$ cat config.mk
export PLATFORM = asap7
export DESIGN_NAME = fb_rect_writer
export DESIGN_NICKNAME = d
export VERILOG_FILES = /design/src/rtl/fb_pkg.sv /design/src/rtl/fb_rect_clip.sv /design/src/rtl/fb_rect_writer.sv
export SDC_FILE = /design/constraint.sdc
export NUM_CORES = 1
export LEC_CHECK = 0
export ABC_AREA = 1
export ABC_CLOCK_PERIOD_IN_PS = 1520
export CAP_MARGIN = 15
export CORE_MARGIN = 1
export CORE_UTILIZATION = 35
export CORNER = TC
export DETAILED_ROUTE_END_ITERATION = 10
export DONT_BUFFER_PORTS = 1
export MAX_ROUTING_LAYER = M5
export PLACE_DENSITY_LB_ADDON = 0.15
export RECOVER_POWER = 25
export SYNTH_ARGS = -nofsm -noshare
export SYNTH_HDL_FRONTEND = slang
export SYNTH_SLANG_ARGS = --single-unit
export TNS_END_PERCENT = 5
$ cat constraint.sdc
# times in ps, capacitances in fF
create_clock -name CLOCK_50 -period 1520 [get_ports CLOCK_50]
set_clock_uncertainty 15 [all_clocks]
set_input_delay 76 -clock CLOCK_50 [delete_from_list [all_inputs] [get_ports CLOCK_50]]
set_output_delay 76 -clock CLOCK_50 [all_outputs]
set_load 5 [all_outputs]
$ cat src/rtl/fb_pkg.sv
// Shared definitions for the framebuffer rectangle writer: screen defaults,
// FSM state encoding and pixel packing.
package fb_pkg;

  localparam int H_RES_DEF     = 640;
  localparam int V_RES_DEF     = 480;
  localparam int BYTES_PER_PIX = 4;

  typedef enum logic [2:0] {
    IDLE     = 3'd0,
    SETUP    = 3'd1,
    WRITE    = 3'd2,
    NEXT_ROW = 3'd3,
    DONE     = 3'd4
  } state_t;

  function automatic logic [31:0] pack_rgb(input logic [7:0] r, input logic [7:0] g,
                                           input logic [7:0] b);
    return {8'h00, r, g, b};
  endfunction

endpackage

$ cat src/rtl/fb_rect_clip.sv
// Combinational clipper: exclusive right/bottom bounds, empty flag and the
// byte address of the rectangle's top-left pixel.
module fb_rect_clip
  import fb_pkg::*;
#(
  parameter logic [31:0] FB_BASE = 32'h0000_0000,
  parameter int          H_RES   = H_RES_DEF,
  parameter int          V_RES   = V_RES_DEF,
  parameter int          ADDR_W  = 27
) (
  input  logic [9:0]        x,
  input  logic [9:0]        y,
  input  logic [9:0]        w,
  input  logic [9:0]        h,
  output logic [10:0]       x1,
  output logic [10:0]       y1,
  output logic              empty,
  output logic [ADDR_W-1:0] start_addr
);

  localparam logic [10:0] H_LIM = 11'(H_RES);
  localparam logic [10:0] V_LIM = 11'(V_RES);

  logic [10:0] x_end;
  logic [10:0] y_end;
  logic [31:0] byte_addr;

  // Sums are one bit wider than the operands so 1023+1023 cannot wrap.
  always_comb begin
    x_end     = {1'b0, x} + {1'b0, w};
    y_end     = {1'b0, y} + {1'b0, h};
    x1        = (x_end > H_LIM) ? H_LIM : x_end;
    y1        = (y_end > V_LIM) ? V_LIM : y_end;
    empty     = (w == 10'd0) || (h == 10'd0) || ({1'b0, x} >= H_LIM) || ({1'b0, y} >= V_LIM);
    byte_addr = FB_BASE + (32'(y) * 32'(H_RES) + 32'(x)) * 32'(BYTES_PER_PIX);
    start_addr = byte_addr[ADDR_W-1:0];
  end

endmodule

$ cat src/rtl/fb_rect_writer.sv
// Avalon-MM write master filling clipped single-colour rectangles into the
// framebuffer. Define FB_OUTLINE_EN to add cmd_outline (border-only drawing).
module fb_rect_writer
  import fb_pkg::*;
#(
  parameter logic [31:0] FB_BASE = 32'h0000_0000,
  parameter int          H_RES   = H_RES_DEF,
  parameter int          V_RES   = V_RES_DEF,
  parameter int          ADDR_W  = 27
) (
  input  logic              CLOCK_50,
  input  logic              rst,
  input  logic              cmd_valid,
  output logic              cmd_ready,
  input  logic [9:0]        cmd_x,
  input  logic [9:0]        cmd_y,
  input  logic [9:0]        cmd_w,
  input  logic [9:0]        cmd_h,
  input  logic [23:0]       cmd_color,
`ifdef FB_OUTLINE_EN
  input  logic              cmd_outline,
`endif
  output logic              busy,
  output logic              done,
  output logic [ADDR_W-1:0] avm_address,
  output logic              avm_write,
  output logic [31:0]       avm_writedata,
  output logic [3:0]        avm_byteenable,
  input  logic              avm_waitrequest
);

  localparam logic [ADDR_W-1:0] ROW_STEP = ADDR_W'(H_RES * BYTES_PER_PIX);
  localparam logic [ADDR_W-1:0] PIX_STEP = ADDR_W'(BYTES_PER_PIX);

  state_t            state, state_nxt;
  logic              ready_en;
  logic [9:0]        x0, y0, w_q, h_q;
  logic [9:0]        col, row;
  logic [ADDR_W-1:0] row_addr;
  logic [10:0]       x1, y1;
  logic              empty;
  logic [ADDR_W-1:0] start_addr;
  logic              beat_ok, last_col, last_row, skip_mid;
  logic [10:0]       col_next;
`ifdef FB_OUTLINE_EN
  logic              outline_q;
`endif

  fb_rect_clip #(
    .FB_BASE(FB_BASE),
    .H_RES  (H_RES),
    .V_RES  (V_RES),
    .ADDR_W (ADDR_W)
  ) u_clip (
    .x         (x0),
    .y         (y0),
    .w         (w_q),
    .h         (h_q),
    .x1        (x1),
    .y1        (y1),
    .empty     (empty),
    .start_addr(start_addr)
  );

  assign avm_byteenable = 4'hF;
  assign beat_ok        = (state == WRITE) && !avm_waitrequest;
  assign last_col       = ({1'b0, col} == x1 - 11'd1);
  assign last_row       = ({1'b0, row} == y1 - 11'd1);

  // Middle rows of an outline jump straight from the left to the right edge.
`ifdef FB_OUTLINE_EN
  assign skip_mid = outline_q && (row != y0) && !last_row && (col == x0);
`else
  assign skip_mid = 1'b0;
`endif
  assign col_next = skip_mid ? (x1 - 11'd1) : ({1'b0, col} + 11'd1);

  always_ff @(posedge CLOCK_50 or posedge rst) begin
    if (rst) state <= IDLE;
    else     state <= state_nxt;
  end

  always_comb begin
    // NOTE: every output gets a default first so no path can infer a latch.
    state_nxt = state;
    cmd_ready = 1'b0;
    busy      = 1'b1;
    done      = 1'b0;
    avm_write = 1'b0;
    case (state)
      IDLE: begin
        busy      = 1'b0;
        cmd_ready = ready_en;
        if (cmd_valid && ready_en) state_nxt = SETUP;
      end
      SETUP:    state_nxt = empty ? DONE : WRITE;
      WRITE: begin
        avm_write = 1'b1;
        if (beat_ok && last_col) state_nxt = last_row ? DONE : NEXT_ROW;
      end
      NEXT_ROW: state_nxt = WRITE;
      DONE: begin
        done      = 1'b1;
        state_nxt = IDLE;
      end
      default:  state_nxt = IDLE;
    endcase
  end

  always_ff @(posedge CLOCK_50 or posedge rst) begin
    if (rst) begin
      ready_en      <= 1'b0;
      x0            <= '0;
      y0            <= '0;
      w_q           <= '0;
      h_q           <= '0;
      col           <= '0;
      row           <= '0;
      row_addr      <= '0;
      avm_address   <= '0;
      avm_writedata <= '0;
`ifdef FB_OUTLINE_EN
      outline_q     <= 1'b0;
`endif
    end else begin
      // NOTE: non-blocking assignments so every register samples pre-edge values.
      ready_en <= 1'b1;
      case (state)
        IDLE: if (cmd_valid && ready_en) begin
          x0            <= cmd_x;
          y0            <= cmd_y;
          w_q           <= cmd_w;
          h_q           <= cmd_h;
          avm_writedata <= pack_rgb(cmd_color[23:16], cmd_color[15:8], cmd_color[7:0]);
`ifdef FB_OUTLINE_EN
          outline_q     <= cmd_outline;
`endif
        end
        SETUP: begin
          col         <= x0;
          row         <= y0;
          row_addr    <= start_addr;
          avm_address <= start_addr;
        end
        WRITE: if (beat_ok && !last_col) begin
          col         <= col_next[9:0];
          avm_address <= avm_address + ADDR_W'(col_next - {1'b0, col}) * PIX_STEP;
        end
        NEXT_ROW: begin
          row         <= row + 10'd1;
          col         <= x0;
          row_addr    <= row_addr + ROW_STEP;
          avm_address <= row_addr + ROW_STEP;
        end
        default: ;
      endcase
    end
  end

endmodule

$ cat asap7_excerpts/config.mk
# Excerpt of asap7/config.mk
# The design's config.mk overrides what is set with ?=.
export DONT_USE_CELLS          = *x1p*_ASAP7* *xp*_ASAP7*
export DONT_USE_CELLS          += SDF* ICG*
export IO_PLACER_H             ?= M4
export IO_PLACER_V             ?= M5
export PLACE_DENSITY ?= 0.60
export MIN_ROUTING_LAYER       ?= M2
export MIN_CLK_ROUTING_LAYER   ?= M4
export MAX_ROUTING_LAYER       ?= M7
$ cat asap7_excerpts/tech.lef
# Excerpt of asap7/lef/asap7_tech_1x_201209.lef
LAYER M1
  TYPE ROUTING ;
  DIRECTION VERTICAL ;
  PITCH 0.036 ;
  WIDTH 0.018 ;
END M1
LAYER M2
  TYPE ROUTING ;
  DIRECTION HORIZONTAL ;
  WIDTH 0.018 ;
  PITCH 0.045 0.036 ;
END M2
LAYER M3
  TYPE ROUTING ;
  DIRECTION VERTICAL ;
  PITCH 0.036 ;
  WIDTH 0.018 ;
END M3
LAYER M4
  TYPE ROUTING ;
  DIRECTION HORIZONTAL ;
  PITCH 0.048 ;
  WIDTH 0.024 ;
END M4
LAYER M5
  TYPE ROUTING ;
  DIRECTION VERTICAL ;
  PITCH 0.048 ;
  WIDTH 0.024 ;
END M5
LAYER M6
  TYPE ROUTING ;
  DIRECTION HORIZONTAL ;
  PITCH 0.064 ;
  WIDTH 0.032 ;
END M6
LAYER M7
  TYPE ROUTING ;
  DIRECTION VERTICAL ;
  PITCH 0.064 ;
  WIDTH 0.032 ;
  TYPE ROUTING ;
  DIRECTION VERTICAL ;
END M7
# Excerpt of asap7/lef/asap7sc7p5t_28_R_1x_220121a.lef
SITE asap7sc7p5t
  CLASS CORE ;
  SIZE 0.054 BY 0.270 ;
END asap7sc7p5t
$ cat asap7_excerpts/setRC.tcl
# Excerpt of asap7/setRC.tcl
# kohm/um and fF/um, for estimates until the routed wires are extracted.
set_layer_rc -layer M2 -resistance 4.62311E-02 -capacitance 1.84542E-01
set_layer_rc -layer M3 -resistance 3.63251E-02 -capacitance 1.53955E-01
set_layer_rc -layer M4 -resistance 2.03083E-02 -capacitance 1.89434E-01
set_layer_rc -layer M5 -resistance 1.93005E-02 -capacitance 1.71593E-01
set_layer_rc -layer M6 -resistance 1.18619E-02 -capacitance 1.76146E-01
set_layer_rc -layer M7 -resistance 1.25311E-02 -capacitance 1.47030E-01
set_wire_rc -signal -resistance 3.23151E-02 -capacitance 1.73323E-01
set_wire_rc -clock -resistance 5.13971E-02 -capacitance 1.44549E-01
$ cat asap7_excerpts/cells.lib
/* Parts of the Liberty data used for synthesis and timing (excerpt, values as in the source).
   Cells: for some kinds of gate, the type with the most instances after synthesis (run 1). Some
   cells of the worst setup path after synthesis (run 1) are included. Delay tables are given for
   some arcs of that path. The other tables are samples, cut to their first index points. All files
   have the units and conditions of the first. Other cells, attributes and tables are omitted. */
/* asap7/lib/NLDM/asap7sc7p5t_AO_RVT_TT_nldm_211120.lib.gz */
library (asap7sc7p5t_AO_RVT_TT_nldm_211120) {
  delay_model : table_lookup;
  capacitive_load_unit (1,ff);
  leakage_power_unit : "1pW";
  time_unit : "1ps";
  voltage_unit : "1V";
  nom_temperature : 25;
  nom_voltage : 0.7;
  operating_conditions (PVT_0P7V_25C) {
    process : 1;
    temperature : 25;
    voltage : 0.7;
  }
  lu_table_template (delay_template_7x7_x1) {
    variable_1 : input_net_transition;
    variable_2 : total_output_net_capacitance;
  }
  cell (AO21x1_ASAP7_75t_R) {
    area : 0.08748;
    leakage_power () {
      value : 121.333;
    }
    pin (Y) {
      direction : output;
      function : "(A1 * A2) + (B)";
    }
    pin (A1) {
      direction : input;
      capacitance : 0.556025;
    }
    pin (A2) {
      direction : input;
      capacitance : 0.57002;
    }
    pin (B) {
      direction : input;
      capacitance : 0.570737;
    }
  }
  cell (AOI21x1_ASAP7_75t_R) {
    area : 0.11664;
    pin (Y) {
      direction : output;
      function : "(!A1 * !B) + (!A2 * !B)";
      timing () {
        related_pin : "A1";
        timing_sense : negative_unate;
        timing_type : combinational;
        cell_rise (delay_template_7x7_x1) {
          index_1 ("5, 10, 20, 40, 80, 160, 320");
          index_2 ("0.36, 0.72, 1.44, 2.88, 5.76, 11.52, 23.04");
          values ( \
            "8.22399, 9.76198, 12.7172, 18.4167, 29.631, 51.928, 96.4664", \
            "9.4793, 11.0027, 13.9756, 19.7324, 31.0021, 53.3398, 97.9314", \
            "11.3523, 13.1862, 16.4899, 22.2574, 33.635, 56.0495, 100.545", \
            "14.0244, 16.2676, 20.1967, 27.066, 38.7575, 61.2457, 105.968", \
            "17.652, 20.5983, 25.655, 34.1031, 48.176, 71.9546, 116.575", \
            "22.6712, 26.352, 33.1994, 44.1674, 61.6613, 90.2957, 138.16", \
            "30.0148, 35.0415, 43.6457, 58.3242, 81.2766, 117.094, 175.025" \
          );
        }
      }
    }
    pin (A1) {
      direction : input;
      capacitance : 1.11252;
    }
    pin (A2) {
      direction : input;
      capacitance : 0.963289;
    }
    pin (B) {
      direction : input;
      capacitance : 1.13437;
    }
  }
}
/* asap7/lib/NLDM/asap7sc7p5t_INVBUF_RVT_TT_nldm_220122.lib.gz */
library (asap7sc7p5t_INVBUF_RVT_TT_nldm_211120) {
  lu_table_template (delay_template_7x7_x1) {
    variable_1 : input_net_transition;
    variable_2 : total_output_net_capacitance;
  }
  cell (BUFx6f_ASAP7_75t_R) {
    area : 0.1458;
    pin (Y) {
      direction : output;
      function : "A";
      timing () {
        related_pin : "A";
        timing_sense : positive_unate;
        timing_type : combinational;
        cell_rise (delay_template_7x7_x1) {
          index_1 ("5, 10, 20, 40, 80, 160, 320");
          index_2 ("2.88, 5.76, 11.52, 23.04, 46.08, 92.16, 184.32");
          values ( \
            "14.6889, 17.1104, 21.3629, 29.3102, 44.8283, 75.684, 137.297", \
            "16.4199, 18.8364, 23.095, 31.0416, 46.5694, 77.4367, 139.047", \
            "19.7255, 22.1322, 26.3731, 34.3126, 49.7557, 80.5637, 142.182", \
            "24.7103, 27.1907, 31.4782, 39.4574, 54.9336, 85.8037, 147.427", \
            "31.5073, 34.1041, 38.4662, 46.4557, 61.9693, 92.7839, 154.335", \
            "40.4254, 43.3018, 47.886, 55.9021, 71.342, 102.21, 164.215", \
            "51.7087, 55.0676, 60.1395, 68.4044, 83.7605, 114.497, 176.085" \
          );
        }
      }
    }
    pin (A) {
      direction : input;
      capacitance : 1.20287;
    }
  }
  cell (INVx1_ASAP7_75t_R) {
    area : 0.04374;
    leakage_power () {
      value : 51.1588;
    }
    pin (Y) {
      direction : output;
      function : "!A";
    }
    pin (A) {
      direction : input;
      capacitance : 0.619928;
    }
  }
}
/* asap7/lib/NLDM/asap7sc7p5t_SEQ_RVT_TT_nldm_220123.lib */
library (asap7sc7p5t_SEQ_RVT_TT_nldm_220123) {
  power_lut_template (passive_power_template_7x1) {
    variable_1 : input_transition_time;
  }
  cell (DFFASRHQNx1_ASAP7_75t_R) {
    area : 0.37908;
    leakage_power () {
      value : 288.555;
    }
    pin (QN) {
      direction : output;
      function : "IQN";
    }
    pin (CLK) {
      direction : input;
      capacitance : 0.462899;
      internal_power () {
        when : "(!D * !RESETN * !SETN * !QN)";
        rise_power (passive_power_template_7x1) {
          index_1 ("5, 10");
          values ( \
            "0.267014, 0.264108" \
          );
        }
      }
    }
    pin (D) {
      direction : input;
      capacitance : 0.561679;
    }
    pin (RESETN) {
      direction : input;
      capacitance : 0.73979;
    }
    pin (SETN) {
      direction : input;
      capacitance : 1.07945;
    }
    ff (IQN,IQNN) {
      clear : "!SETN";
      clocked_on : "CLK";
      next_state : "!D";
      preset : "!RESETN";
    }
  }
}
/* asap7/lib/NLDM/asap7sc7p5t_SIMPLE_RVT_TT_nldm_211120.lib.gz */
library (asap7sc7p5t_SIMPLE_RVT_TT_nldm_211120) {
  lu_table_template (delay_template_7x7_x1) {
    variable_1 : input_net_transition;
    variable_2 : total_output_net_capacitance;
  }
  cell (NAND2x1_ASAP7_75t_R) {
    area : 0.08748;
    leakage_power () {
      value : 91.2355;
    }
    pin (Y) {
      direction : output;
      function : "(!A) + (!B)";
    }
    pin (A) {
      direction : input;
      capacitance : 0.990183;
    }
    pin (B) {
      direction : input;
      capacitance : 0.990331;
    }
  }
  cell (NOR2x1_ASAP7_75t_R) {
    area : 0.08748;
    leakage_power () {
      value : 82.0628;
    }
    pin (Y) {
      direction : output;
      function : "(!A * !B)";
    }
    pin (A) {
      direction : input;
      capacitance : 1.00136;
    }
    pin (B) {
      direction : input;
      capacitance : 1.01718;
    }
  }
  cell (NOR2x2_ASAP7_75t_R) {
    area : 0.1458;
    pin (Y) {
      direction : output;
      function : "(!A * !B)";
      timing () {
        related_pin : "A";
        timing_sense : negative_unate;
        timing_type : combinational;
        cell_fall (delay_template_7x7_x1) {
          index_1 ("5, 10, 20, 40, 80, 160, 320");
          index_2 ("1.44, 2.88, 5.76, 11.52, 23.04, 46.08, 92.16");
          values ( \
            "8.76278, 11.2455, 16.0231, 25.4734, 44.2764, 81.7924, 156.787", \
            "10.4477, 12.9059, 17.7242, 27.2258, 45.9804, 83.4659, 158.431", \
            "13.5865, 16.426, 21.2654, 30.7164, 49.3939, 86.9304, 161.945", \
            "18.053, 21.9103, 27.9938, 37.7915, 56.8479, 94.0475, 168.771", \
            "24.284, 29.2631, 37.7358, 50.7992, 71.1425, 108.77, 183.167", \
            "32.8852, 39.7277, 51.1371, 69.0059, 96.1744, 137.75, 212.391", \
            "44.9719, 53.9471, 69.1675, 93.7369, 130.099, 186.405, 269.296" \
          );
        }
      }
    }
    pin (A) {
      direction : input;
      capacitance : 1.93079;
    }
    pin (B) {
      direction : input;
      capacitance : 2.05083;
    }
  }
}
# --- Word-level counts from Yosys, hierarchy flattened ---
# Index checks and enable logic that the tools add are counted.
word_totals:
  regBits: 142
  inputBits: 68
  out_inout_bits: 67
  wordCells: 72
classes:
  n_addsub: 10
  mul: 1
  n_lt_le_gt_ge: 4
  n_eq_ne: 9
  mux: 17
  n_reduce_logical: 20
ops:
  columns: ["operator", "count"]
  rows:
  - ["$pmux 27 s3", 1]
  - ["$pmux 27 s2", 1]
  - ["$pmux 10 s2", 2]
  - ["$add 27x12->27 const B", 1]
  - ["$add 27x27->27", 1]
  - ["$mux 27", 1]
  - ["$add 10x10->11", 2]
  - ["$eq 10x11->1", 2]
  - ["$mux 11", 2]
  - ["$sub 11x1->11 const B", 2]
  - ["$add 20x10->21", 1]
  - ["$logic_not 10->1", 2]
  - ["$mul 10x3->13 const B", 1]
  - ["$mux 3", 4]
  - ["$pmux 3 s4", 1]
  - ["$sub 11x10->12", 1]
  - ["$add 10x1->11 const B", 1]
  - ["$gt 11x10->1 const B", 1]
  - ["$gt 11x9->1 const B", 1]
  - ["$add 10x1->10 const B", 1]
  - ["$ge 10x10->1 const B", 1]
  - ["$ge 10x9->1 const B", 1]
  - ["$mux 10", 1]
  - ["$reduce_and 2->1", 4]
  - ["13 further kinds", 25]

# --- Depth between registers and ports, before layout ---
# Gate-level depths: netlist (run 1).
depth:
  word_depth: 9
  ltp_mapped: 23
  mapped_depth_nobuf: 21

# --- Modules after synthesis ---
# Synthesis (run 1) repeated with hierarchy kept, for this count alone.
unflattened:
  hier_cells: 1422
  hier_area_um2: 177.832
by_module_without_submodules:
  columns: ["module", "n_inst", "cells_per_inst", "area_per_inst_um2", "seq_area_each_um2"]
  rows:
  - ["fb_rect_writer", 1, 1063, 140.274, 53.829]
  - ["fb_rect_clip", 1, 359, 37.558, 0.000]

# --- Worst setup path before layout (run 1) ---
# Ideal clock, no wire load.
synth_path:
  path_type: "reg2reg"
  start: "register w_q[0]"
  end: "register avm_address[11]"
  setup_ps: 22.7
  arrival_ps: 573.9
  required_ps: 1482.3
  slack_ps: 908.4
  stages_incl_launch_ff: 20
  n_path_buf: 1
  period_less_slack_ps: 611.6
  path_cell_list: "DFFASRHQNx1 -> NOR2x1 -> INVx1 -> FAx1 -> OR2x4 -> NOR2x2 -> OAI21x1 -> NOR2x2 -> NAND3x1 -> AOI21x1 -> OAI21x1 -> NOR2x1 -> XOR2x2 -> NOR2x2 -> NAND2x1 -> NOR2x1 -> AOI21x1 -> BUFx6f -> OAI21x1 -> NAND2x2"
synth_via:
  elab_chain_cells: 9
synth_rtl:
  columns: ["item", "line", "text"]
  rows:
  - ["from (decl)", "fb_rect_writer.sv:37", "logic [9:0] x0, y0, w_q, h_q;"]
  - ["from (signal assigned)", "fb_rect_writer.sv:132", "w_q <= cmd_w;"]
  - ["$add 10x10->11 (*)", "fb_rect_clip.sv:30", "x_end = {1'b0, x} + {1'b0, w};"]
  - ["$gt 11x10->1", "fb_rect_clip.sv:32", "x1 = (x_end > H_LIM) ? H_LIM : x_end;"]
  - ["$mux 11 (*)", "fb_rect_clip.sv:32", null]
  - ["$sub 11x1->11 (*)", null, null]
  - ["$eq 10x11->1 (*)", "fb_rect_writer.sv:67", "assign last_col = ({1'b0, col} == x1 - 11'd1);"]
  - ["$logic_not 1->1 (*)", "fb_rect_writer.sv:145", "WRITE: if (beat_ok && !last_col) begin"]
  - ["$logic_and 1x1->1 (*)", "fb_rect_writer.sv:145", null]
  - ["$ne 2x1->1 (no source line) (*)", null, null]
  - ["$reduce_and 2->1 (no source line) (*)", null, null]
  - ["to (signal assigned)", "fb_rect_writer.sv:143", "avm_address <= start_addr;"]
  - ["to (signal assigned)", "fb_rect_writer.sv:147", "avm_address <= avm_address + ADDR_W'(col_next - {1'b0, col}) * PIX_STEP;"]
  - ["to (signal assigned)", "fb_rect_writer.sv:153", "avm_address <= row_addr + ROW_STEP;"]
  - ["to (decl)", "fb_rect_writer.sv:25", "output logic [ADDR_W-1:0] avm_address,"]
# Mark *: on every way between the ends. The rest lies on a longest branch, timed or not.
# A chain may end at the register's enable or synchronous reset.

# --- Worst setup path in the final report (run 1) ---
layout_path:
  start: "register x0[0]"
  end: "register avm_address[14]"
layout_via:
  elab_chain_cells: 9
  elab_cells_between_ends: 11
  cone_classes: "add/sub (3); order compare (1); eq/ne (2); mux (2); reduce/logical (3)"
layout_rtl:
  columns: ["item", "line", "text"]
  rows:
  - ["from (decl)", "fb_rect_writer.sv:37", null]
  - ["from (signal assigned)", "fb_rect_writer.sv:130", "x0 <= cmd_x;"]
  - ["$add 10x10->11", "fb_rect_clip.sv:30", null]
  - ["$gt 11x10->1", "fb_rect_clip.sv:32", null]
  - ["$mux 11", "fb_rect_clip.sv:32", null]
  - ["$sub 11x1->11", null, null]
  - ["$eq 10x11->1", "fb_rect_writer.sv:67", null]
  - ["$logic_not 1->1", "fb_rect_writer.sv:145", null]
  - ["$logic_and 1x1->1", "fb_rect_writer.sv:145", null]
  - ["$ne 2x1->1 (no source line)", null, null]
  - ["$reduce_and 2->1 (no source line)", null, null]
# Several ways; a longest one is shown, not always the timed one.

# --- The excerpt's cells in the synthesized netlist (run 1) ---
synth_cell_usage:
  columns: ["cell_type", "count", "area_um2"]
  rows:
  - ["INVx1", 203, 8.879]
  - ["NOR2x1", 193, 16.884]
  - ["DFFASRHQNx1", 138, 52.313]
  - ["AO21x1", 128, 11.197]
  - ["NAND2x1", 93, 8.136]
  - ["AOI21x1", 38, 4.432]
  - ["BUFx6f", 6, 0.875]
  - ["NOR2x2", 6, 0.875]
  - ["types not in the excerpt (33)", 505, 62.840]
  - ["total", 1310, 166.431]

# --- Cell delays on the worst setup path before layout (run 1) ---
# Ideal clock, no wire load.
synth_launch:
  path_type: "reg2reg"
  launch_clk_at_ps: 0.0
synth_path_arcs:
  columns: ["cell_type", "pins", "edge_in_out", "input_transition_ps", "fanout", "output_load_fF", "cell_delay_ps", "out_arrival_ps"]
  rows:
  - ["DFFASRHQNx1", "CLK -> QN", "rise -> rise", 0.0, 4, 3.32, 65.4, 65.4]
  - ["NOR2x1", "A -> Y", "rise -> fall", 43.0, 3, 2.57, 27.5, 92.9]
  - ["INVx1", "A -> Y", "fall -> rise", 29.5, 2, 2.67, 23.6, 116.4]
  - ["FAx1", "CI -> CON", "rise -> fall", 29.8, 3, 3.58, 38.9, 155.4]
  - ["FAx1", "CON -> SN", "fall -> rise", 65.2, 2, 1.47, 33.3, 188.7]
  - ["OR2x4", "A -> Y", "rise -> rise", 58.1, 2, 2.83, 41.9, 230.6]
  - ["NOR2x2", "A -> Y", "rise -> fall", 15.2, 2, 2.53, 14.1, 244.7]
  - ["OAI21x1", "B -> Y", "fall -> rise", 19.0, 3, 3.51, 16.8, 261.5]
  - ["NOR2x2", "B -> Y", "rise -> fall", 39.7, 3, 3.96, 22.1, 283.6]
  - ["NAND3x1", "C -> Y", "fall -> rise", 23.4, 2, 1.98, 26.2, 309.8]
  - ["AOI21x1", "A2 -> Y", "rise -> fall", 31.8, 1, 0.95, 13.6, 323.3]
  - ["OAI21x1", "A2 -> Y", "fall -> rise", 15.2, 8, 8.90, 44.9, 368.2]
  - ["NOR2x1", "B -> Y", "rise -> fall", 82.8, 1, 0.92, 22.1, 390.3]
  - ["XOR2x2", "A -> Y", "fall -> rise", 23.7, 1, 1.86, 39.1, 429.4]
  - ["NOR2x2", "A -> Y", "rise -> fall", 15.1, 2, 2.28, 13.6, 443.0]
  - ["NAND2x1", "B -> Y", "fall -> rise", 15.4, 1, 1.02, 13.2, 456.2]
  - ["NOR2x1", "B -> Y", "rise -> fall", 16.9, 1, 1.11, 12.5, 468.7]
  - ["AOI21x1", "A1 -> Y", "fall -> rise", 13.8, 8, 8.37, 42.1, 510.8]
  - ["BUFx6f", "A -> Y", "rise -> rise", 77.8, 10, 9.52, 36.6, 547.4]
  - ["OAI21x1", "A2 -> Y", "rise -> fall", 20.1, 1, 2.04, 15.3, 562.7]
  - ["NAND2x2", "B -> Y", "fall -> rise", 19.4, 1, 0.56, 11.1, 573.9]
synth_path_end:
  arrival_ps: 573.9
  required_ps: 1482.3
  slack_ps: 908.4

==> results of run 1 <==
[what timing repair did]
item | 4_1_cts | 5_1_grt
hold buffers | 125 | 3
setup buffers | 0 | 0
resized for setup | 0 | 0
endpoints found under the hold margin | 118 | 3
[worst register-to-register path, stage by stage, from the launching register on]
cell and delay, ps:
DFFASRHQNx1 81, NOR2x1 31, INVx1 24, FAx1 86
OR2x4 46, NOR2x2 15, OAI21x1 24, NOR2x2 22
NAND2x2 15, NOR2x2 18, OAI21x1 13, AOI21x1 56
OAI21x1 30, XOR2x1 33, NOR2x2 21, NAND2x1 17
OAI21x1 48, BUFx3 85, NAND3x1 52, NAND2x2 20
[cell families after synthesis]
| family | after synthesis |
|---|---|
| AND/OR/NAND/NOR | 491 |
| other | 2 |
| adder cells (fa/ha/maj) | 11 |
| XOR/XNOR | 76 |
| flip-flops | 138 |
| AO/OA/AOI/OAI | 312 |
| buffers and inverters | 280 |
[synth_stat cells, types with 11 or more instances]
| cell | count | area share (%) |
|---|---|---|
| NOR3x1 | 12 | 1.2 |
| AO21x1 | 128 | 6.7 |
| OAI21x1 | 89 | 6.2 |
| NAND2x2 | 35 | 3.1 |
| AND2x2 | 33 | 1.7 |
| NOR2x1 | 193 | 10 |
| AND3x1 | 35 | 1.8 |
| XOR2x2 | 65 | 6.3 |
| NAND3x1 | 59 | 5.7 |
| OR3x1 | 11 | 0.58 |
| OA21x2 | 22 | 1.3 |
| AOI21x1 | 38 | 2.7 |
| DFFASRHQNx1 | 138 | 31 |
| BUFx2 | 56 | 2.5 |
| NAND2x1 | 93 | 4.9 |
| INVx1 | 203 | 5.3 |
| AO221x1 | 14 | 1.2 |
[how the worst max path moves through the flow]
stage / cells past startpoint / end / startpoint
after floorplan: 19 / avm_address[11] / w_q[0]
final: 19 / avm_address[14] / x0[0]
after global routing: 19 / avm_address[14] / x0[0]
after global placement: 19 / avm_address[17] / x0[0]
after CTS: 19 / avm_address[18] / x0[0]
after detailed placement: 19 / avm_address[18] / x0[0]
[registers in the layout (all words and copies together), names as in the netlist]
name and count:
state 3, col 10, h_q 10, y0 10, avm_address 25, row 10, row_addr 25, w_q 10
avm_writedata 24, x0 10, ready_en 1
[power by group]
| group | internal [mW] | switching (mW) |
|---|---|---|
| registers | 0.0826 | 0.00308 |
| logic | 0.0175 | 0.0289 |
| clock network | 0.0940 | 0.0494 |
[area by class of cell]
type,instances,area share [%]
clock inverter,4,0.170
clock buffer,27,3.63
sequential,138,27.7
timing repair buffer,136,5.34
inverter,206,4.84
tie,153,3.55
multi-input combinational,890,52.3
tap,160,2.47
[placed cells by master (no fill, tap or decap), types with 2 or more instances in the layout]
master,synthesis,final
INVx1,203,202
NOR2x1,193,193
TIEHIx1,1,143
DFFASRHQNx1,138,138
BUFx2,56,132
AO21x1,128,128
NAND2x1,93,93
OAI21x1,89,89
XOR2x2,65,65
NAND3x1,59,59
AOI21x1,38,38
AND3x1,35,35
NAND2x2,35,35
AND2x2,33,33
OA21x2,22,22
BUFx16f,0,16
AO221x1,14,14
NOR3x1,12,12
OR3x1,11,11
AO221x2,10,10
FAx1,10,10
TIELOx1,1,10
XNOR2x2,7,7
OR2x2,7,7
NOR2x2,6,6
BUFx3,5,6
BUFx8,2,5
AOI22x1,4,4
XOR2x1,4,4
INVx2,2,3
AOI211x1,3,3
AND4x1,3,3
AO32x1,3,3
BUFx10,0,3
AND5x1,2,2
INVx4,0,2
INVx3,0,2
[routing by layer]
metal / GRT usage, % / share of wire [%] / vias up
M4: 2.76 / 7.2 / 66
M1: - / - / 4450
M6: - / 0 / 0
M3: 14.5 / 46 / 444
M2: 19.4 / 44 / 6367
M7: - / 0 / -
M5: 2.30 / 2.5 / 0
[stage by stage]
stage	util, %	setup slack [ps]
2_1_floorplan	-	908
3_3_place_gp	36.6	760
3_5_place_dp	36.6	746
4_1_cts	40.1	739
5_1_grt	40.1	710
6_report	40.1	744
==> out/results.ini, run 1 <==
[status]
status=complete, but fails checks
violations=capacitance limit, slew limit

[global_routing]
grt_overflow_total=0
grt_pass1_vias=10500
track_usage_pct=10.3
grt_max_degree=110
grt_pass1_wl_um=5590

[min_path]
hold_depth=2
min_from=cmd_y[8]
min_path_type=input port to register
min_to=y0[8]

[die]
fp.coreArea_um2=470
dieArea_um2=567
chipHeight_um=23.8
die_w_um=23.8
io-pin-count=135
initial_core_util_pct=35.4
row_count=80

[cells_and_area]
multi_input_area_um2=98.6
fillerInstances=2372
drive_above_1_share_pct=23.1
seqCellArea_um2=52.3
nNetsFinal=1620
diodes=0
area_growth_pct=13.3
stdcell_count=1714
final_area_um2=189

[cts]
cts_buffers=17
clock_latency_ps=83
htreeDepth=4
cts.clk_slew.worst_paths_ps=12
cts_tree=built
clk_path_buf_depth=2
cts_sinks=138
cts_root_buffer=BUFx8

[detailed_routing]
wl_m3_um=1650
num_vias=11300
m4_length_um=261
totalWireLength_um=3600
antenna_left=0
drc=0
drtIter0Drc=232
first_pass_iters=4
viasPerCell=6.61
wl_m2_um=1600
post_drt_wl_per_cell_um=2.10

[pwr]
power.density_mw_per_mm2=1460
vdd_ir_drop_max_uv=905
power_leakage_nw=165
p_total_mw=0.276

[synth]
ys.flop_type=DFFASRHQNx1
ys.warnings.count=1
synth_comb_area_leader=simple AND/OR/NAND/NOR gates
avgSynthCellArea_um2=0.127
synthArstFlopShare_pct=100
synth_xor_area_share_pct=7.36
yosys.area_share.adder_pct=1.31
ys_seq_area_share_pct=31.4
synthCells=1310
synth-simple-area-share_pct=30.4
synthesis.area_um2=166
yosys_register_bits=138
ys_types=41
synth_compound_area_share_pct=20.1

[timing]
slew_headroom_pct=-105
period_minus_slack_ps=776
finalCritPeriodShare_pct=51.0
tns_ps=0
hold_viol=0
rsz0062_at_grt=false
fmaxAchievable_ghz=1.29
worst_pin_slew_ps=657
holdWs_ps=6.18
finalSetupViolCount=0
slew_violations=76

[critical_path]
critPathRequiredTime_ps=1564
r2r_slack_ps=744
start_kind=register
reg2regPathDepth=19
cpLargestDelayFamily=simple AND/OR/NAND/NOR gates
slowest_delay_ps=86
crit_path_top_delay_cell=FAx1
rr_startpoint=x0[0]
cp_max_fo=29
worstSetupPathType=register to register
r2r-end=avm_address[14]
critPathCaptureType=register
worstPathArrival_ps=820
cp.buffers_inverters=2
crit_chain=NOR2x1, INVx1, FAx1, OR2x4, NOR2x2, OAI21x1, NOR2x2, NAND2x2, NOR2x2, OAI21x1, AOI21x1, OAI21x1, XOR2x1, NOR2x2, NAND2x1, OAI21x1, BUFx3, NAND3x1, NAND2x2

[place]
gp_congestion=0.599
port_buffers=0
hpwl_um=2610
place_area_um2=172
placedCellCount=1555

[job]
cap_violations=1

Power figures use the tool's default switching activity.
==> inputs of run 2 (changes only) <==
--- a/config.mk
+++ b/config.mk
@@ -5,8 +5,8 @@
 export SDC_FILE = /design/constraint.sdc
 export NUM_CORES = 1
 export LEC_CHECK = 0
-export ABC_AREA = 1
-export ABC_CLOCK_PERIOD_IN_PS = 1520
+export ABC_AREA = 0
+export ABC_CLOCK_PERIOD_IN_PS = 620
 export CAP_MARGIN = 15
 export CORE_MARGIN = 1
 export CORE_UTILIZATION = 35
==> constraint.sdc (replaced) <==
# times in ps, capacitances in fF
create_clock -name CLOCK_50 -period 620 [get_ports CLOCK_50]
set_clock_uncertainty 15 [all_clocks]
set_input_delay 31 -clock CLOCK_50 [delete_from_list [all_inputs] [get_ports CLOCK_50]]
set_output_delay 31 -clock CLOCK_50 [all_outputs]
set_load 5 [all_outputs]
==> out/results.ini, run 2 <==
[cells_and_area]
stdcell_count=1837
final_common_cell=BUFx2
diodes=0
drive_above_1_share_pct=45.5
reg.largest.list=avm_address (25), row_addr (25), avm_writedata (24)
area_growth_pct=25.4
final_area_um2=196
fillerInstances=2190
nNetsFinal=1748
mostFrequentLayoutCells=BUFx2, TIEHIx1, DFFASRHQNx1, INVx1, OA21x2

[synth]
ys_types=49
synth_compound_area_share_pct=28.0
synth_top_area_cell=DFFASRHQNx1
ys.warnings.count=1
synth_comb_area_leader=compound AO/OA/AOI/OAI gates
yosys.area_share.adder_pct=1.90
synthCells=1191
yosys-top-cells-area=DFFASRHQNx1, OA21x2, NAND2x1
netlist_top_cells_count=INVx1, DFFASRHQNx1, OA21x2, NAND2x1, BUFx2
ys.flop_type=DFFASRHQNx1
synthArstFlopShare_pct=100
yosys_register_bits=138
synth-simple-area-share_pct=21.0
post-synth-top-count-cell=INVx1
synth_top_area_share_pct=33.5
ys_seq_area_share_pct=33.5
synthesis.area_um2=156
avgSynthCellArea_um2=0.131
synth_xor_area_share_pct=7.00

[timing]
rsz0062_at_grt=true
tns_ps=-2.91
fmaxAchievable_ghz=1.61
period_minus_slack_ps=623
holdWs_ps=15.6
finalCritPeriodShare_pct=100
finalWorstSetupSlack_ps=-2.91
worst_pin_slew_ps=484
finalSetupViolCount=1
slew_headroom_pct=-51.3
slew_violations=100
hold_viol=0

[place]
placedCellCount=1466
gp_congestion=0.624
port_buffers=0
hpwl_um=2840
place_area_um2=166

[min_path]
hold_depth=6
min_from=cmd_color[14]
min_to=avm_writedata[14]
min_path_type=input port to register

[cts]
clk_path_buf_depth=2
cts_tree=built
cts_root_buffer=BUFx4
cts_sinks=138
cts_buffers=17
cts.clk_slew.worst_paths_ps=16
clock_latency_ps=90
htreeDepth=4

[critical_path]
r2r-end=state[1]
crit_chain=BUFx3, OR2x2, FAx1, INVx1, MAJx2, OA21x2, OR3x1, AO22x2, INVx2, FAx1, AOI21x1, OA211x2, AOI21x1, OA21x2, OR4x1, OR5x1, OR4x1, OR4x2, AO21x1
cpLargestDelayFamily=simple AND/OR/NAND/NOR gates
cp.buffers_inverters=3
worstSetupPathType=register to register
critPathCaptureType=register
cp_max_fo=5
r2r_slack_ps=-3
critPathRequiredTime_ps=685
start_kind=register
crit_path_top_delay_cell=DFFASRHQNx1
reg2regPathDepth=19
rr_startpoint=y0[0]
slowest_delay_ps=64
worstPathArrival_ps=688

[die]
chipHeight_um=23.1
dieArea_um2=535
fp.coreArea_um2=438
initial_core_util_pct=35.7
row_count=77
io-pin-count=135
die_w_um=23.1

[detailed_routing]
post_drt_wl_per_cell_um=2.27
totalWireLength_um=4180
antenna_left=0
drc=0
viasPerCell=7.19
drtIter0Drc=282
first_pass_iters=4
num_vias=13200

[global_routing]
grt_pass1_wl_um=6360
grt_max_degree=100
grt_pass1_vias=11900
track_usage_pct=12.3
grt_overflow_total=0

[status]
violations=capacitance limit, slew limit, setup timing
status=complete, but fails checks

[pwr]
p_total_mw=3.08
switchingPower_mw=1.36
power_switching_share_pct=44.2
pwr-share-comb_pct=72.6
clkPwrFrac_pct=8.2
power.density_mw_per_mm2=15700
seq_power_share_pct=19.1
power_leakage_nw=140
vdd_ir_drop_max_uv=4020
internal_power_mw=1.72

[job]
cap_violations=1

-- run 2: changes by cell type after synthesis, sizes merged, moves of 26 or more --
cell   previous run  this run
OAI21            89        30
NOR2            199        41
XOR2             69        24
INV             206       141
OA21             22       107
NAND2           128        95
AO21            128        72
OR3              11        59
AO32              3        29
NAND3            59         2
XNOR2             7        44
-- run 2: worst max path at each step --
stage / startpoint / endpoint / slack (ps) / cells past startpoint
after global routing: y0[0] / state[1] / -15 / 19
after CTS: y0[0] / avm_address[20] / 1 / 18
after global placement: y0[0] / avm_address[20] / -0.2 / 18
final: y0[0] / state[1] / -3 / 19
after detailed placement: y0[0] / avm_address[20] / -6 / 18
after floorplan: y0[1] / avm_address[20] / -13 / 18
-- run 2: cells by family (layout without fill, tap and decap cells) --
family | count (synthesis) | count (layout)
and+or+nand+nor | 362 | 362
other | 2 | 153
DFF | 138 | 138
AOI/OAI and AO/OA | 373 | 373
xor gates and xnor gates | 68 | 68
buffers and inverters | 231 | 572
adders and majority gates | 17 | 17
-- run 2: through the flow --
step / setup slack (ps) / util, %
2_1_floorplan: -12.9 / -
3_3_place_gp: -0.156 / 37.9
3_5_place_dp: -6.00 / 37.9
4_1_cts: 1.12 / 44.1
5_1_grt: -15.1 / 44.7
6_report: -2.91 / 44.7
-- run 2: layer usage --
| metal | vias up | global-route usage, % | part of all wire [%] | routed length [um] |
|---|---|---|---|---|
| M1 | 4939 | - | - | - |
| M2 | 7499 | 22.7 | 42 | 1750 |
| M3 | 701 | 18.5 | 48 | 2020 |
| M4 | 63 | 2.70 | 7.8 | 327 |
| M5 | 0 | 2.11 | 1.8 | 75 |
| M6 | 0 | - | 0 | 0 |
| M7 | - | - | 0 | 0 |
-- run 2: final cells by class --
class | count | area, um^2 | area share [%]
multi-input combinational | 820 | 90.6 | 46.3
sequential | 138 | 52.3 | 26.7
timing repair buffer | 399 | 30.5 | 15.6
tie | 153 | 6.69 | 3.42
inverter | 141 | 6.27 | 3.20
tap | 154 | 4.49 | 2.29
clock buffer | 20 | 3.72 | 1.90
clock inverter | 12 | 1.12 | 0.574
-- run 2: repair_timing --
action,4_1_cts,5_1_grt
hold endpoints to repair,135,10
gates resized for setup,1,6
hold buffers,301,30
setup endpoints to repair,3,28
pin swaps,1,21
setup buffers,1,7
-- run 2: power groups by stage --
| stage | clock network (mW) | registers, mW | logic (mW) |
|---|---|---|---|
| after floorplan | 0 | 0.560 | 1.80 |
| after global placement | 0 | 0.592 | 2.04 |
| after detailed placement | 0 | 0.591 | 2.04 |
| after CTS | 0.258 | 0.587 | 2.20 |
| after global routing | 0.267 | 0.598 | 2.34 |
| final | 0.254 | 0.588 | 2.24 |
-- run 2: tightest hold or removal path: stages --
cell and delay (ps):
BUFx2 15, BUFx2 17, BUFx2 17, OA21x2 22
BUFx2 17, BUFx2 17
==> inputs of run 3 (changes only) <==
--- a/config.mk
+++ b/config.mk
@@ -13,8 +13,9 @@
 export CORNER = TC
 export DETAILED_ROUTE_END_ITERATION = 10
 export DONT_BUFFER_PORTS = 1
+export GPL_ROUTABILITY_DRIVEN = 0
 export MAX_ROUTING_LAYER = M5
-export PLACE_DENSITY_LB_ADDON = 0.15
+export PLACE_DENSITY_LB_ADDON = 0.05
 export RECOVER_POWER = 25
 export SYNTH_ARGS = -nofsm -noshare
 export SYNTH_HDL_FRONTEND = slang
==> out/results.ini, run 3 (synthesis results as in run 2) <==
[cells_and_area]
fillerInstances=2267
reg.largest.list=avm_address (25), row_addr (25), avm_writedata (24)
nNetsFinal=1738
stdcell_count=1827
final_common_cell=BUFx2
seqCellArea_um2=52.3
mostFrequentLayoutCells=BUFx2, TIEHIx1, INVx1, DFFASRHQNx1, OA21x2
drive_above_1_share_pct=44.9
area_growth_pct=24.7
diodes=0
multi_input_area_um2=90.6

[critical_path]
worstSetupPathType=register to register
crit_chain=OR2x2, FAx1, INVx1, MAJx2, OA21x2, OR3x1, AO22x1, INVx1, FAx1, AOI21x1, OA211x2, AO21x2, AND3x1, XNOR2x2, AO221x1, OR4x1, OR4x2, AO21x1
start_kind=register
critPathRequiredTime_ps=687
cp.buffers_inverters=2
worstPathArrival_ps=683
crit_path_top_delay_cell=DFFASRHQNx1
cp_max_fo=7
slowest_delay_ps=72
critPathCaptureType=register
cpLargestDelayFamily=simple AND/OR/NAND/NOR gates

[status]
status=complete, but fails checks
violations=capacitance limit, slew limit

[job]
cap_violations=1

[timing]
slew_violations=105
fmaxAchievable_ghz=1.62
worst_pin_slew_ps=571
finalSetupViolCount=0
slew_headroom_pct=-78.4
finalWorstSetupSlack_ps=4.06
finalCritPeriodShare_pct=99.3
hold_viol=0
rsz0062_at_grt=true
period_minus_slack_ps=616

[cts]
post-cts-setup-buffers=0
cts_buffers=17
cts_root_buffer=BUFx4
clk_path_buf_depth=2
clock_latency_ps=92
cts.clk_slew.worst_paths_ps=17
cts_tree=built
htreeDepth=4
cts_sinks=138

[pwr]
p_total_mw=3.06
power_leakage_nw=139
power.density_mw_per_mm2=15700
vdd_ir_drop_max_uv=4160

[place]
port_buffers=0
pre_cts_ws_ps=-3.39
hpwl_um=2920
placedCellCount=1464

[detailed_routing]
num_vias=13000
drc=0
viasPerCell=7.10
post_drt_wl_per_cell_um=2.33
first_pass_iters=4
totalWireLength_um=4250
antenna_left=0
drtIter0Drc=290

[die]
dieArea_um2=535
fp.coreArea_um2=438
die_w_um=23.1
row_count=77
io-pin-count=135
chipHeight_um=23.1
initial_core_util_pct=35.7

[global_routing]
track_usage_pct=12.6
grt_pass1_vias=12000
grt_overflow_total=0
grt_max_degree=105
grt_pass1_wl_um=6480

[min_path]
min_path_type=input port to asynchronous set/reset pin

## run 3: cell types whose count changed in the layout (fill, tap and decap cells not counted), moves of 2 or more
cell and change:
INVx1 +2, INVx2 -2, BUFx3 -7, BUFx6f -3
## run 3: where the power goes
| group | total, mW | internal, mW | switching (mW) |
|---|---|---|---|
| logic | 2.21 | 1.13 | 1.08 |
| clock network | 0.260 | 0.136 | 0.124 |
| registers | 0.591 | 0.444 | 0.146 |
## run 3: metrics by stage
stage / setup TNS, ps / utilization (%) / hold WS [ps] / cell area [um^2]
after floorplan: -31.7 / - / 26.7 / 163
after global placement: 0 / 37.8 / 17.3 / 166
after detailed placement: -4.90 / 37.8 / 17.4 / 166
after CTS: 0 / 44.0 / -42.8 / 193
after global routing: -52.3 / 44.5 / 4.76 / 195
final: 0 / 44.5 / 8.91 / 195
## run 3: worst reg2reg max path, delay by kind of cell, from the launching register on
| kind | cells | stage delay [ps] |
|---|---|---|
| AND/OR/NAND/NOR | 5 | 188 |
| AO/OA/AOI/OAI | 7 | 184 |
| adder cells (fa/ha/maj) | 3 | 84 |
| flip-flops | 1 | 72 |
| XOR/XNOR | 1 | 35 |
| buffers and inverters | 2 | 29 |
## run 3: final timing paths
| check | startpoint | to | slack [ps] | depth (start not counted) |
|---|---|---|---|---|
| min in group CLOCK_50 | cmd_w[7] | w_q[7] | 14 | 6 |
| setup reg to reg | y0[0] | state[1] | 4 | 18 |
| hold / removal | rst | avm_writedata[10] | 9 | 5 |
| max in group asynchronous | rst | row_addr[20] | 355 | 6 |
| hold reg to reg | row_addr[5] | row_addr[5] | 42 | 1 |
| setup / recovery | y0[0] | state[1] | 4 | 18 |
## run 3: layer usage
| layer | routed length [um] | global-route usage [%] | vias to the layer above |
|---|---|---|---|
| M3 | 2030 | 18.9 | 551 |
| M2 | 1840 | 23.1 | 7448 |
| M4 | 293 | 3.14 | 62 |
| M6 | 0 | - | 0 |
| M7 | 0 | - | - |
| M5 | 79 | 2.08 | 0 |
| M1 | - | - | 4919 |
## run 3: cell type report
class / count / share of cell area, %
Timing Repair Buffer: 389 / 15.1
Sequential cell: 138 / 26.9
Clock buffer: 20 / 1.96
Tie cell: 153 / 3.44
Multi-Input combinational cell: 820 / 46.5
Clock inverter: 12 / 0.569
Inverter: 141 / 3.20
Tap cell: 154 / 2.31
## run 3: repair_timing
action | CTS | global route
setup endpoints to repair | 3 | 27
hold buffers | 301 | 30
hold endpoints to repair | 143 | 10
gates resized for setup | 1 | 3
pin swaps | 2 | 4
